==> config.mk <==
export PLATFORM = ihp-sg13g2
export DESIGN_NAME = calc2_responder_flat
export DESIGN_NICKNAME = d
export VERILOG_FILES = /design/src/rtl/calc2_pkg.sv /design/src/rtl/calc2_if.sv /design/src/rtl/calc2_port_fifo.sv /design/src/rtl/calc2_responder.sv /design/src/flat_wrapper.sv
export SDC_FILE = /design/constraint.sdc
export NUM_CORES = 2
export LEC_CHECK = 0
export ABC_AREA = 1
export BUFFER_PORTS_ARGS = -buffer_cell sg13g2_buf_4
export CORE_UTILIZATION = 38
export DETAILED_ROUTE_END_ITERATION = 8
export PLACE_DENSITY_LB_ADDON = 0.12
export SYNTH_ARGS = -nofsm -noshare
export SYNTH_HDL_FRONTEND = slang
export SYNTH_SLANG_ARGS = --single-unit
==> constraint.sdc <==
create_clock -name c_clk -period 9.8 [get_ports c_clk]
set_clock_uncertainty 0.2 [all_clocks]
set_input_delay 0 -clock c_clk [delete_from_list [all_inputs] [get_ports c_clk]]
set_output_delay 0 -clock c_clk [all_outputs]
set_load 0.1 [all_outputs]
==> src/rtl/calc2_pkg.sv <==
// calc2_pkg: shared types, constants and ALU helper for the CALC2 responder
package calc2_pkg;
  localparam int NUM_PORTS = 4;
  localparam int PW = $clog2(NUM_PORTS);
  typedef logic [0:31] word_t;
  typedef enum logic [0:3] {CMD_NOP = 4'd0, CMD_ADD = 4'd1, CMD_SUB = 4'd2, CMD_SHL = 4'd5, CMD_SHR = 4'd6} cmd_e;
  typedef enum logic [0:1] {RESP_NONE = 2'd0, RESP_OK = 2'd1, RESP_ERR = 2'd2} resp_e;
  typedef enum logic {CAP_IDLE, CAP_OP2} cap_e;
  typedef struct packed {
    logic [0:3] cmd;
    logic [0:1] tag;
    word_t      op1;
    word_t      op2;
  } req_t;
  typedef struct packed {
    resp_e resp;
    word_t data;
  } res_t;
  typedef struct packed {
    logic          vld;
    logic [PW-1:0] port;
    logic [0:1]    tag;
    resp_e         resp;
    word_t         data;
  } pipe_t;
  // cmd stays a raw nibble so undefined encodings fall into the error arm
  function automatic res_t alu(input req_t r);
    logic [32:0] sum;
    sum = {1'b0, r.op1} + {1'b0, r.op2};
    case (r.cmd)
      CMD_ADD: alu = sum[32] ? res_t'{RESP_ERR, '0} : res_t'{RESP_OK, sum[31:0]};
      CMD_SUB: alu = (r.op1 < r.op2) ? res_t'{RESP_ERR, '0} : res_t'{RESP_OK, r.op1 - r.op2};
      CMD_SHL: alu = res_t'{RESP_OK, r.op1 << r.op2[27:31]};
      CMD_SHR: alu = res_t'{RESP_OK, r.op1 >> r.op2[27:31]};
      default: alu = res_t'{RESP_ERR, '0};
    endcase
  endfunction
endpackage

==> src/rtl/calc2_if.sv <==
// calc2_if: four-port CALC2 request/response bundle
interface calc2_if;
  import calc2_pkg::*;
  logic [0:3] req_cmd_in  [NUM_PORTS];
  word_t      req_data_in [NUM_PORTS];
  logic [0:1] req_tag_in  [NUM_PORTS];
  logic [0:1] out_resp    [NUM_PORTS];
  word_t      out_data    [NUM_PORTS];
  logic [0:1] out_tag     [NUM_PORTS];
  logic [0:3] proto_err;
  modport master (
    output req_cmd_in, req_data_in, req_tag_in,
    input  out_resp, out_data, out_tag, proto_err
  );
  modport slave (
    input  req_cmd_in, req_data_in, req_tag_in,
    output out_resp, out_data, out_tag, proto_err
  );
endinterface

==> src/rtl/calc2_port_fifo.sv <==
// calc2_port_fifo: two-cycle request capture feeding a DEPTH-entry request FIFO
module calc2_port_fifo import calc2_pkg::*; #(
  parameter int DEPTH = 4
) (
  input  logic       c_clk,
  input  logic       reset,
  input  logic [0:3] cmd_i,
  input  word_t      data_i,
  input  logic [0:1] tag_i,
  input  logic       pop_i,
  output logic       valid_o,
  output req_t       head_o,
  output logic       drop_o
);
  localparam int AW = DEPTH > 1 ? $clog2(DEPTH) : 1;
  localparam int CW = $clog2(DEPTH + 1);
  cap_e state_q, state_d;
  logic [0:3] cmd_q;
  logic [0:1] tag_q;
  word_t op1_q;
  logic [AW-1:0] rd_q, rd_d, wr_q, wr_d;
  logic [CW-1:0] cnt_q, cnt_d;
  req_t mem_q [DEPTH];
  logic push, full, do_push, do_pop;
  always_ff @(posedge c_clk or posedge reset)
    if (reset) state_q <= CAP_IDLE;
    else state_q <= state_d;
  always_comb state_d = (state_q == CAP_IDLE && cmd_i != '0) ? CAP_OP2 : CAP_IDLE;
  // full is judged on the pre-edge count, so a same-cycle pop cannot rescue a push
  always_comb begin
    push = state_q == CAP_OP2;
    full = cnt_q == CW'(DEPTH);
    do_push = push && !full;
    do_pop = pop_i && cnt_q != '0;
    drop_o = push && full;
    valid_o = cnt_q != '0;
    head_o = mem_q[rd_q];
    wr_d = do_push ? (wr_q == AW'(DEPTH - 1) ? '0 : wr_q + 1'b1) : wr_q;
    rd_d = do_pop ? (rd_q == AW'(DEPTH - 1) ? '0 : rd_q + 1'b1) : rd_q;
    cnt_d = cnt_q + CW'(do_push) - CW'(do_pop);
  end
  always_ff @(posedge c_clk or posedge reset)
    if (reset) begin
      cmd_q <= '0;
      tag_q <= '0;
      op1_q <= '0;
      rd_q <= '0;
      wr_q <= '0;
      cnt_q <= '0;
    end else begin
      if (state_q == CAP_IDLE) begin
        cmd_q <= cmd_i;
        tag_q <= tag_i;
        op1_q <= data_i;
      end
      rd_q <= rd_d;
      wr_q <= wr_d;
      cnt_q <= cnt_d;
    end
  always_ff @(posedge c_clk)
    if (do_push) mem_q[wr_q] <= req_t'{cmd_q, tag_q, op1_q, data_i};
endmodule

==> src/rtl/calc2_responder.sv <==
// calc2_responder: four request FIFOs round-robin onto one pipelined ALU with tagged responses
module calc2_responder import calc2_pkg::*; #(
  parameter int ALU_LAT    = 2,
  parameter int FIFO_DEPTH = 4
) (
  input logic   c_clk,
  input logic   reset,
  calc2_if.slave bus
);
  logic [0:NUM_PORTS-1] valid, pop, drop, err_q, err_d;
  req_t head [NUM_PORTS];
  logic gnt_any, hit;
  logic [PW-1:0] gnt_idx, cand, ptr_q, ptr_d;
  res_t res;
  pipe_t issue, last;
  pipe_t pipe_q [ALU_LAT];
  logic [0:1] resp_q [NUM_PORTS], resp_d [NUM_PORTS];
  word_t data_q [NUM_PORTS], data_d [NUM_PORTS];
  logic [0:1] tag_q [NUM_PORTS], tag_d [NUM_PORTS];
  for (genvar p = 0; p < NUM_PORTS; p++) begin : g_port
    calc2_port_fifo #(.DEPTH(FIFO_DEPTH)) u_fifo (
      .c_clk   (c_clk),
      .reset   (reset),
      .cmd_i   (bus.req_cmd_in[p]),
      .data_i  (bus.req_data_in[p]),
      .tag_i   (bus.req_tag_in[p]),
      .pop_i   (pop[p]),
      .valid_o (valid[p]),
      .head_o  (head[p]),
      .drop_o  (drop[p])
    );
    assign bus.out_resp[p] = resp_q[p];
    assign bus.out_data[p] = data_q[p];
    assign bus.out_tag[p] = tag_q[p];
  end
  assign bus.proto_err = err_q;
  // scan from the far end so the candidate closest to the pointer wins
  always_comb begin
    gnt_any = 1'b0;
    gnt_idx = ptr_q;
    cand = '0;
    for (int k = NUM_PORTS - 1; k >= 0; k--) begin
      cand = ptr_q + PW'(k);
      if (valid[cand]) begin
        gnt_any = 1'b1;
        gnt_idx = cand;
      end
    end
    pop = '0;
    pop[gnt_idx] = gnt_any;
    ptr_d = gnt_any ? gnt_idx + 1'b1 : ptr_q;
    res = alu(head[gnt_idx]);
    issue = pipe_t'{gnt_any, gnt_idx, head[gnt_idx].tag, res.resp, res.data};
  end
  always_comb begin
    last = pipe_q[ALU_LAT-1];
    hit = 1'b0;
    for (int i = 0; i < NUM_PORTS; i++) begin
      hit = last.vld && last.port == PW'(i);
      resp_d[i] = hit ? last.resp : RESP_NONE;
      data_d[i] = hit ? last.data : '0;
      tag_d[i] = hit ? last.tag : '0;
    end
    err_d = err_q | drop;
  end
  always_ff @(posedge c_clk or posedge reset)
    if (reset) begin
      ptr_q <= '0;
      err_q <= '0;
      for (int i = 0; i < ALU_LAT; i++) pipe_q[i] <= '0;
      for (int i = 0; i < NUM_PORTS; i++) begin
        resp_q[i] <= '0;
        data_q[i] <= '0;
        tag_q[i] <= '0;
      end
    end else begin
      ptr_q <= ptr_d;
      err_q <= err_d;
      pipe_q[0] <= issue;
      for (int i = 1; i < ALU_LAT; i++) pipe_q[i] <= pipe_q[i-1];
      resp_q <= resp_d;
      data_q <= data_d;
      tag_q <= tag_d;
    end
endmodule
==> src/flat_wrapper.sv <==
// flat-port wrapper written by rule: the top's interface ports become plain ports
module calc2_responder_flat import calc2_pkg::*;
#(
  parameter int ALU_LAT    = 2,
  parameter int FIFO_DEPTH = 4
)
  (c_clk, reset, bus_req_cmd_in, bus_req_data_in, bus_req_tag_in, bus_out_resp, bus_out_data, bus_out_tag, bus_proto_err);
  calc2_if bus_i ();
  input logic c_clk;
  input logic reset;
  input wire logic [$bits(bus_i.req_cmd_in)-1:0] bus_req_cmd_in;
  input wire logic [$bits(bus_i.req_data_in)-1:0] bus_req_data_in;
  input wire logic [$bits(bus_i.req_tag_in)-1:0] bus_req_tag_in;
  output wire logic [$bits(bus_i.out_resp)-1:0] bus_out_resp;
  output wire logic [$bits(bus_i.out_data)-1:0] bus_out_data;
  output wire logic [$bits(bus_i.out_tag)-1:0] bus_out_tag;
  output wire logic [$bits(bus_i.proto_err)-1:0] bus_proto_err;
  assign bus_i.req_cmd_in = {>>{bus_req_cmd_in}};
  assign bus_i.req_data_in = {>>{bus_req_data_in}};
  assign bus_i.req_tag_in = {>>{bus_req_tag_in}};
  assign bus_out_resp = {>>{bus_i.out_resp}};
  assign bus_out_data = {>>{bus_i.out_data}};
  assign bus_out_tag = {>>{bus_i.out_tag}};
  assign bus_proto_err = bus_i.proto_err;
  calc2_responder #(.ALU_LAT(ALU_LAT), .FIFO_DEPTH(FIFO_DEPTH)) u_core (.c_clk(c_clk), .reset(reset), .bus(bus_i));
endmodule
# Yosys cells after proc, flatten, opt, wreduce, memory -nomap -nowiden
# Memories as Yosys holds them, arrays and structs flattened.
# Cells that the tools add are included.
# W data, S select, Z words.
[totals]
mem_count = 4
ram_bits = 1120
reg_bits = 412
in_bits = 154
output_inout_bits = 148
[op_classes]
eq_ne = 19
mux = 60
bitwise_logic = 11
reduce_logical = 34
n_lt_le_gt_ge = 7
add_sub_neg = 22
shift = 2
[memory_table]
columns = ["name", "depth", "word_bits", "rd", "rd_clocked_by_memory_dff", "wr", "line_no", "rtl"]
rows = [
  ["u_core.g_port[0].u_fifo.mem_q", 4, 70, 1, 0, 1, "calc2_port_fifo.sv:23", "req_t mem_q [DEPTH];"],
  ["u_core.g_port[1].u_fifo.mem_q", 4, 70, 1, 0, 1, "calc2_port_fifo.sv:23", ""],
  ["u_core.g_port[2].u_fifo.mem_q", 4, 70, 1, 0, 1, "calc2_port_fifo.sv:23", ""],
  ["u_core.g_port[3].u_fifo.mem_q", 4, 70, 1, 0, 1, "calc2_port_fifo.sv:23", ""],
]
[op_table]
columns = ["op", "n"]
rows = [
  ["$bmux W70 S2", 1],
  ["$mux W70", 2],
  ["$pmux W34 S4", 1],
  ["$mux W32", 4],
  ["$mux W34", 2],
  ["$mux W2", 20],
  ["$add A32 B32 Y33", 1],
  ["$lt A32 B32 Y1", 1],
  ["$shl A32 B5 Y32", 1],
  ["$shr A32 B5 Y32", 1],
  ["$sub A32 B32 Y32", 1],
  ["$mux W1", 25],
  ["$logic_and A1 B1 Y1", 21],
  ["$add A2 B1 Y2 const B", 10],
  ["$eq A2 B2 Y1 const B", 10],
  ["$reduce_bool A4 Y1", 4],
  ["$ge A3 B3 Y1 const B", 5],
  ["$not A2 Y3", 5],
  ["$add A3 B1 Y3", 4],
  ["$eq A3 B3 Y1 const B", 4],
  ["$reduce_bool A3 Y1", 4],
  ["$sub A3 B1 Y3", 4],
  ["$bmux W1 S2", 4],
  ["$eq A4 B3 Y1 const B", 2],
  ["other kinds (11)", 18],
]

# Longest topological paths before layout
[depth]
word_depth = 17
ltp_mapped = 59
depth_no_buf = 54

# Hierarchy
# From an unflattened synthesis, not the netlist that was laid out.
[unflattened]
cells_unflattened = 8306
hier_area_um2 = 135848.6
[modules_own_cells]
columns = ["module", "area_each_um2", "instances", "seq_area_each_um2", "cells_per_inst"]
rows = [
  ["calc2_port_fifo (u_core.g_port[0].u_fifo ...)", 26728.9, 2, 15970.3, 1546],
  ["calc2_responder", 27962.3, 1, 11169.4, 2123],
  ["calc2_port_fifo (u_core.g_port[2].u_fifo)", 27402.1, 1, 15970.3, 1546],
  ["calc2_port_fifo (u_core.g_port[3].u_fifo)", 27026.5, 1, 15970.3, 1545],
]

# Worst setup path before layout
# OpenSTA, ideal clock, no wires.
[synth_timing]
kind = "reg-to-reg"
startpoint = "reg u_core.g_port[0].u_fifo.cnt_q[0]"
endpoint = "reg u_core.pipe_q[55] (netlist bit)"
period_less_slack_ns = 3.730
arrival_time_ns = 3.398
path_stages_with_launch = 58
slack_ns = 6.070
setup_ns = 0.131
cell_sequence = "dfrbpq_1 > buf_8 > nor3_1 > nand2_2 > nand3_1 > inv_1 > nor2_2 > nand3_1 > nand2_2 > buf_8 > nand2_2 > buf_8 > nor2_2 > nor2_2 > nand2_2 > buf_8 > inv_4 > buf_8 > [... 22 more ...] > nand2_2 > nand2_2 > nand2_2 > nand2_2 > nand2_2 > nand2_2 > nand2_2 > nand2_2 > nand2_2 > nand2_2 > nand2_2 > nand2_2 > nand3b_1 > nand2_2 > buf_8 > buf_16 > nand2_2 > nand4_1"
[synth_lines]
columns = ["element", "line_no", "rtl"]
rows = [
  ["start: declaration", "calc2_port_fifo.sv:22", "logic [CW-1:0] cnt_q, cnt_d;"],
  ["start signal: assignment", "calc2_port_fifo.sv:58", "cnt_q <= cnt_d;"],
  ["end: declaration", "calc2_responder.sv:16", "pipe_t pipe_q [ALU_LAT];"],
]

==> out/metrics.csv <==
stage,metric,value,unit
yosys,yosysUniqueCellTypes,39,
run,drv_cap,0,
route,avgViaCountPerCell,5.98,
placed_design,port_buffers,301,
clock_network,numCtsBuffers,241,
setup_path,max_stage_delay,0.38,ns
cells_and_area,final_cell_mix,"1817 x nand2_1, 1532 x dfrbpq_1, 1487 x o21ai_1",
timing,finalCriticalPeriod,6.18,ns
run_status,failed_checks,fanout limit,
placed_design,place_congestion,0.565,
clock_network,ctsHoldBuffers,320,
setup_path,cpMostUsedCell,nand2_2,
clock_network,cts-root-buf,buf_16,
timing,rsz0062_at_grt,no,
yosys,synth_area,132000,um2
route,drc,0,
clock_network,cts.sinks,1532,
setup_path,cp.required,9.91,ns
setup_path,cp_max_fo,8,
cells_and_area,drive_gt1_share,6.59,%
cells_and_area,fillers,20500,
timing,fmax,0.162,GHz
clock_network,clkTransAtPathRegs,0.03,ns
cells_and_area,layout.nets,10600,
route,antenna_left,0,
clock_network,postCtsSetupRepairBufs,0,
setup_path,critical_path_arrival,6.29,ns
clock_network,cts_resized,0,
global_route,grt_usage,11.3,%
die,core,345000,um2
run_status,status,"finished, violations left",
route,detail_route.wirelength,348000,um
die,num_io_pins,302,
global_route,grt_max_degree,17,
yosys,ys_ff_latch,1532,
die,die_x,623,um
setup_path,crit_type,reg2reg,
die,tapCellCount,0,
yosys,yosys_warnings,1,
setup_path,cp_slowest_cell,nand3b_1,
route,drt_iter0_drc,3978,
global_route,grt_pass1_vias,63300,
route,dr.pass1.iters,5,
yosys,avgSynthCellArea,15.9,um2
clock_network,clockBufferDepth,4,
timing,fin_setup_tns,0,ns
worst_hold_path,hold_path.class,reg2reg,
timing,worst_slew_pin_slew,1.08,ns
die,rows,155,
cells_and_area,area_delta_synth_final,22.1,%
yosys,ys.flop_type,dfrbpq_1,
placed_design,placed_cell_area,144000,um2
yosys,ys_seq_area_share,57.0,%
yosys,synth_top_area_share,57.0,%
global_route,antenna_found_initial,11,
timing,drv_fanout,1,
timing,hold_viol_final,0,
global_route,grt_pass1_wl,499000,um
cells_and_area,fin_area,161000,um2
clock_network,cts_max_level,5,
die,die_area,389000,um2
cells_and_area,ff_latch_area,75100,um2
global_route,overflow,0,
route,vias,62400,
die,die_y,623,um
timing,setup_viol,0,
timing,slew_violations,0,
cells_and_area,layout_commonest_cell,nand2_1,
yosys,synthTopCellsByArea,"dfrbpq_1 57%, o21ai_1 10%, nand2_1 10%",
setup_path,cp-end-kind,flip-flop,
clock_network,cts_tree,built,
setup_path,start_kind,flip-flop,
route,wl_per_cell,33.3,um
placed_design,hpwl,281000,um
yosys,syn_inst,8265,
timing,slew-limit-headroom,56.9,%
timing,min_period_over_period,63.0,%
yosys,yosysTopAreaCell,dfrbpq_1,
cells_and_area,multi_input_area,47600,um2
die,start_util,38.2,%
clock_network,clk_latency,0.47,ns
state kept, by name (all words and copies together) (netlist names):
register and cells:
u_core.g_port.u_fifo.push 4, u_core.last 39, u_core.bus.proto_err 4, u_core.ptr_q 2, u_core.g_port.u_fifo.cmd_q 16, u_core.bus.out_resp 8
u_core.g_port.u_fifo.cnt_q 12, u_core.pipe_q 39, u_core.bus.out_tag 8, u_core.g_port.u_fifo.tag_q 8, u_core.g_port.u_fifo.mem_q 1120, u_core.g_port.u_fifo.wr_q 8
u_core.g_port.u_fifo.op1_q 128, u_core.g_port.u_fifo.rd_q 8, u_core.bus.out_data 128
critical path, delay by kind of cell (launching register included):
| family | cells | cell delay [ns] |
|---|---|---|
| buffers and inverters | 9 | 1.92 |
| DFF | 1 | 0.22 |
| AOI/OAI and AO/OA | 1 | 0.21 |
| and+or+nand+nor | 40 | 3.42 |
cells by family after synthesis:
group           count (synthesis)  share of synthesized area [%]
simple gates                 3349                           20.5
other cells                     1                        0.00552
buf+inv                      1235                           6.80
mux                             3                         0.0414
compound gates               2076                           14.8
xor+xnor                       69                          0.761
flops                        1532                           57.0
synth_stat cells (all sizes together) (8+ instances only):
library cell,n
a21oi,361
a21o,49
a221oi,42
nor2b,28
nand2,1914
nand3,254
xnor2,64
buf,665
nand4,24
inv,570
and2,40
and3,8
nand2b,202
a22oi,137
dfrbpq,1532
nor2,554
o21ai,1487
nor4,100
nand3b,91
nor3,129
stage by stage:
stage | hold WS (ns) | setup WS [ns] | util (%) | std cells
global route | 0.00398 | 2.96 | 46.6 | 10400
detailed placement | -0.0249 | 3.68 | 41.9 | 9859
finish | 0.0000744 | 3.62 | 46.6 | 10400
floorplan | -0.0926 | 2.46 | - | 9384
global placement | -0.0227 | 3.78 | 41.9 | 9859
CTS | 0.00270 | 3.78 | 46.6 | 10400
layer usage:
layer	up-vias	track usage, %	wire length, um
Metal1	31600	-	-
Metal2	29400	26.5	173000
Metal3	1387	18.9	160000
Metal4	34	0.266	13400
Metal5	-	0.0295	480
area by class of cell:
cell class	count	share of cell area [%]
tie cells	1120	5.06
inverters	570	1.96
repair buffers	1463	9.80
multi-input cells	5497	29.6
clock inverters	3	0.0113
clock buffers	241	6.81
diodes	4	0.0136
flip-flops and latches	1532	46.7
final timing paths:
kind / startpoint / endpoint / slack, ns / depth (start not counted)
hold reg to reg: u_core.pipe_q[62]$_DFF_PP0_ / u_core.last[23]$_DFF_PP0_ / 0.00007 / 0
max in group asynchronous: reset / u_core.g_port[1].u_fifo.cmd_q[1]$_DFFE_PP0N_ / 6.76 / 12
min in group asynchronous: reset / u_core.bus.out_data[39]$_DFF_PP0_ / 0.52 / 4
setup / recovery: u_core.ptr_q[0]$_DFFE_PP0P_ / u_core.pipe_q[51]$_DFF_PP0_ / 3.62 / 50
setup reg to reg: u_core.ptr_q[0]$_DFFE_PP0P_ / u_core.pipe_q[51]$_DFF_PP0_ / 3.62 / 50
hold / removal: u_core.pipe_q[62]$_DFF_PP0_ / u_core.last[23]$_DFF_PP0_ / 0.00007 / 0
Power is left out: the tool's default activity adds up to more than one toggle a clock period on the data nets, which glitch-free logic cannot reach.
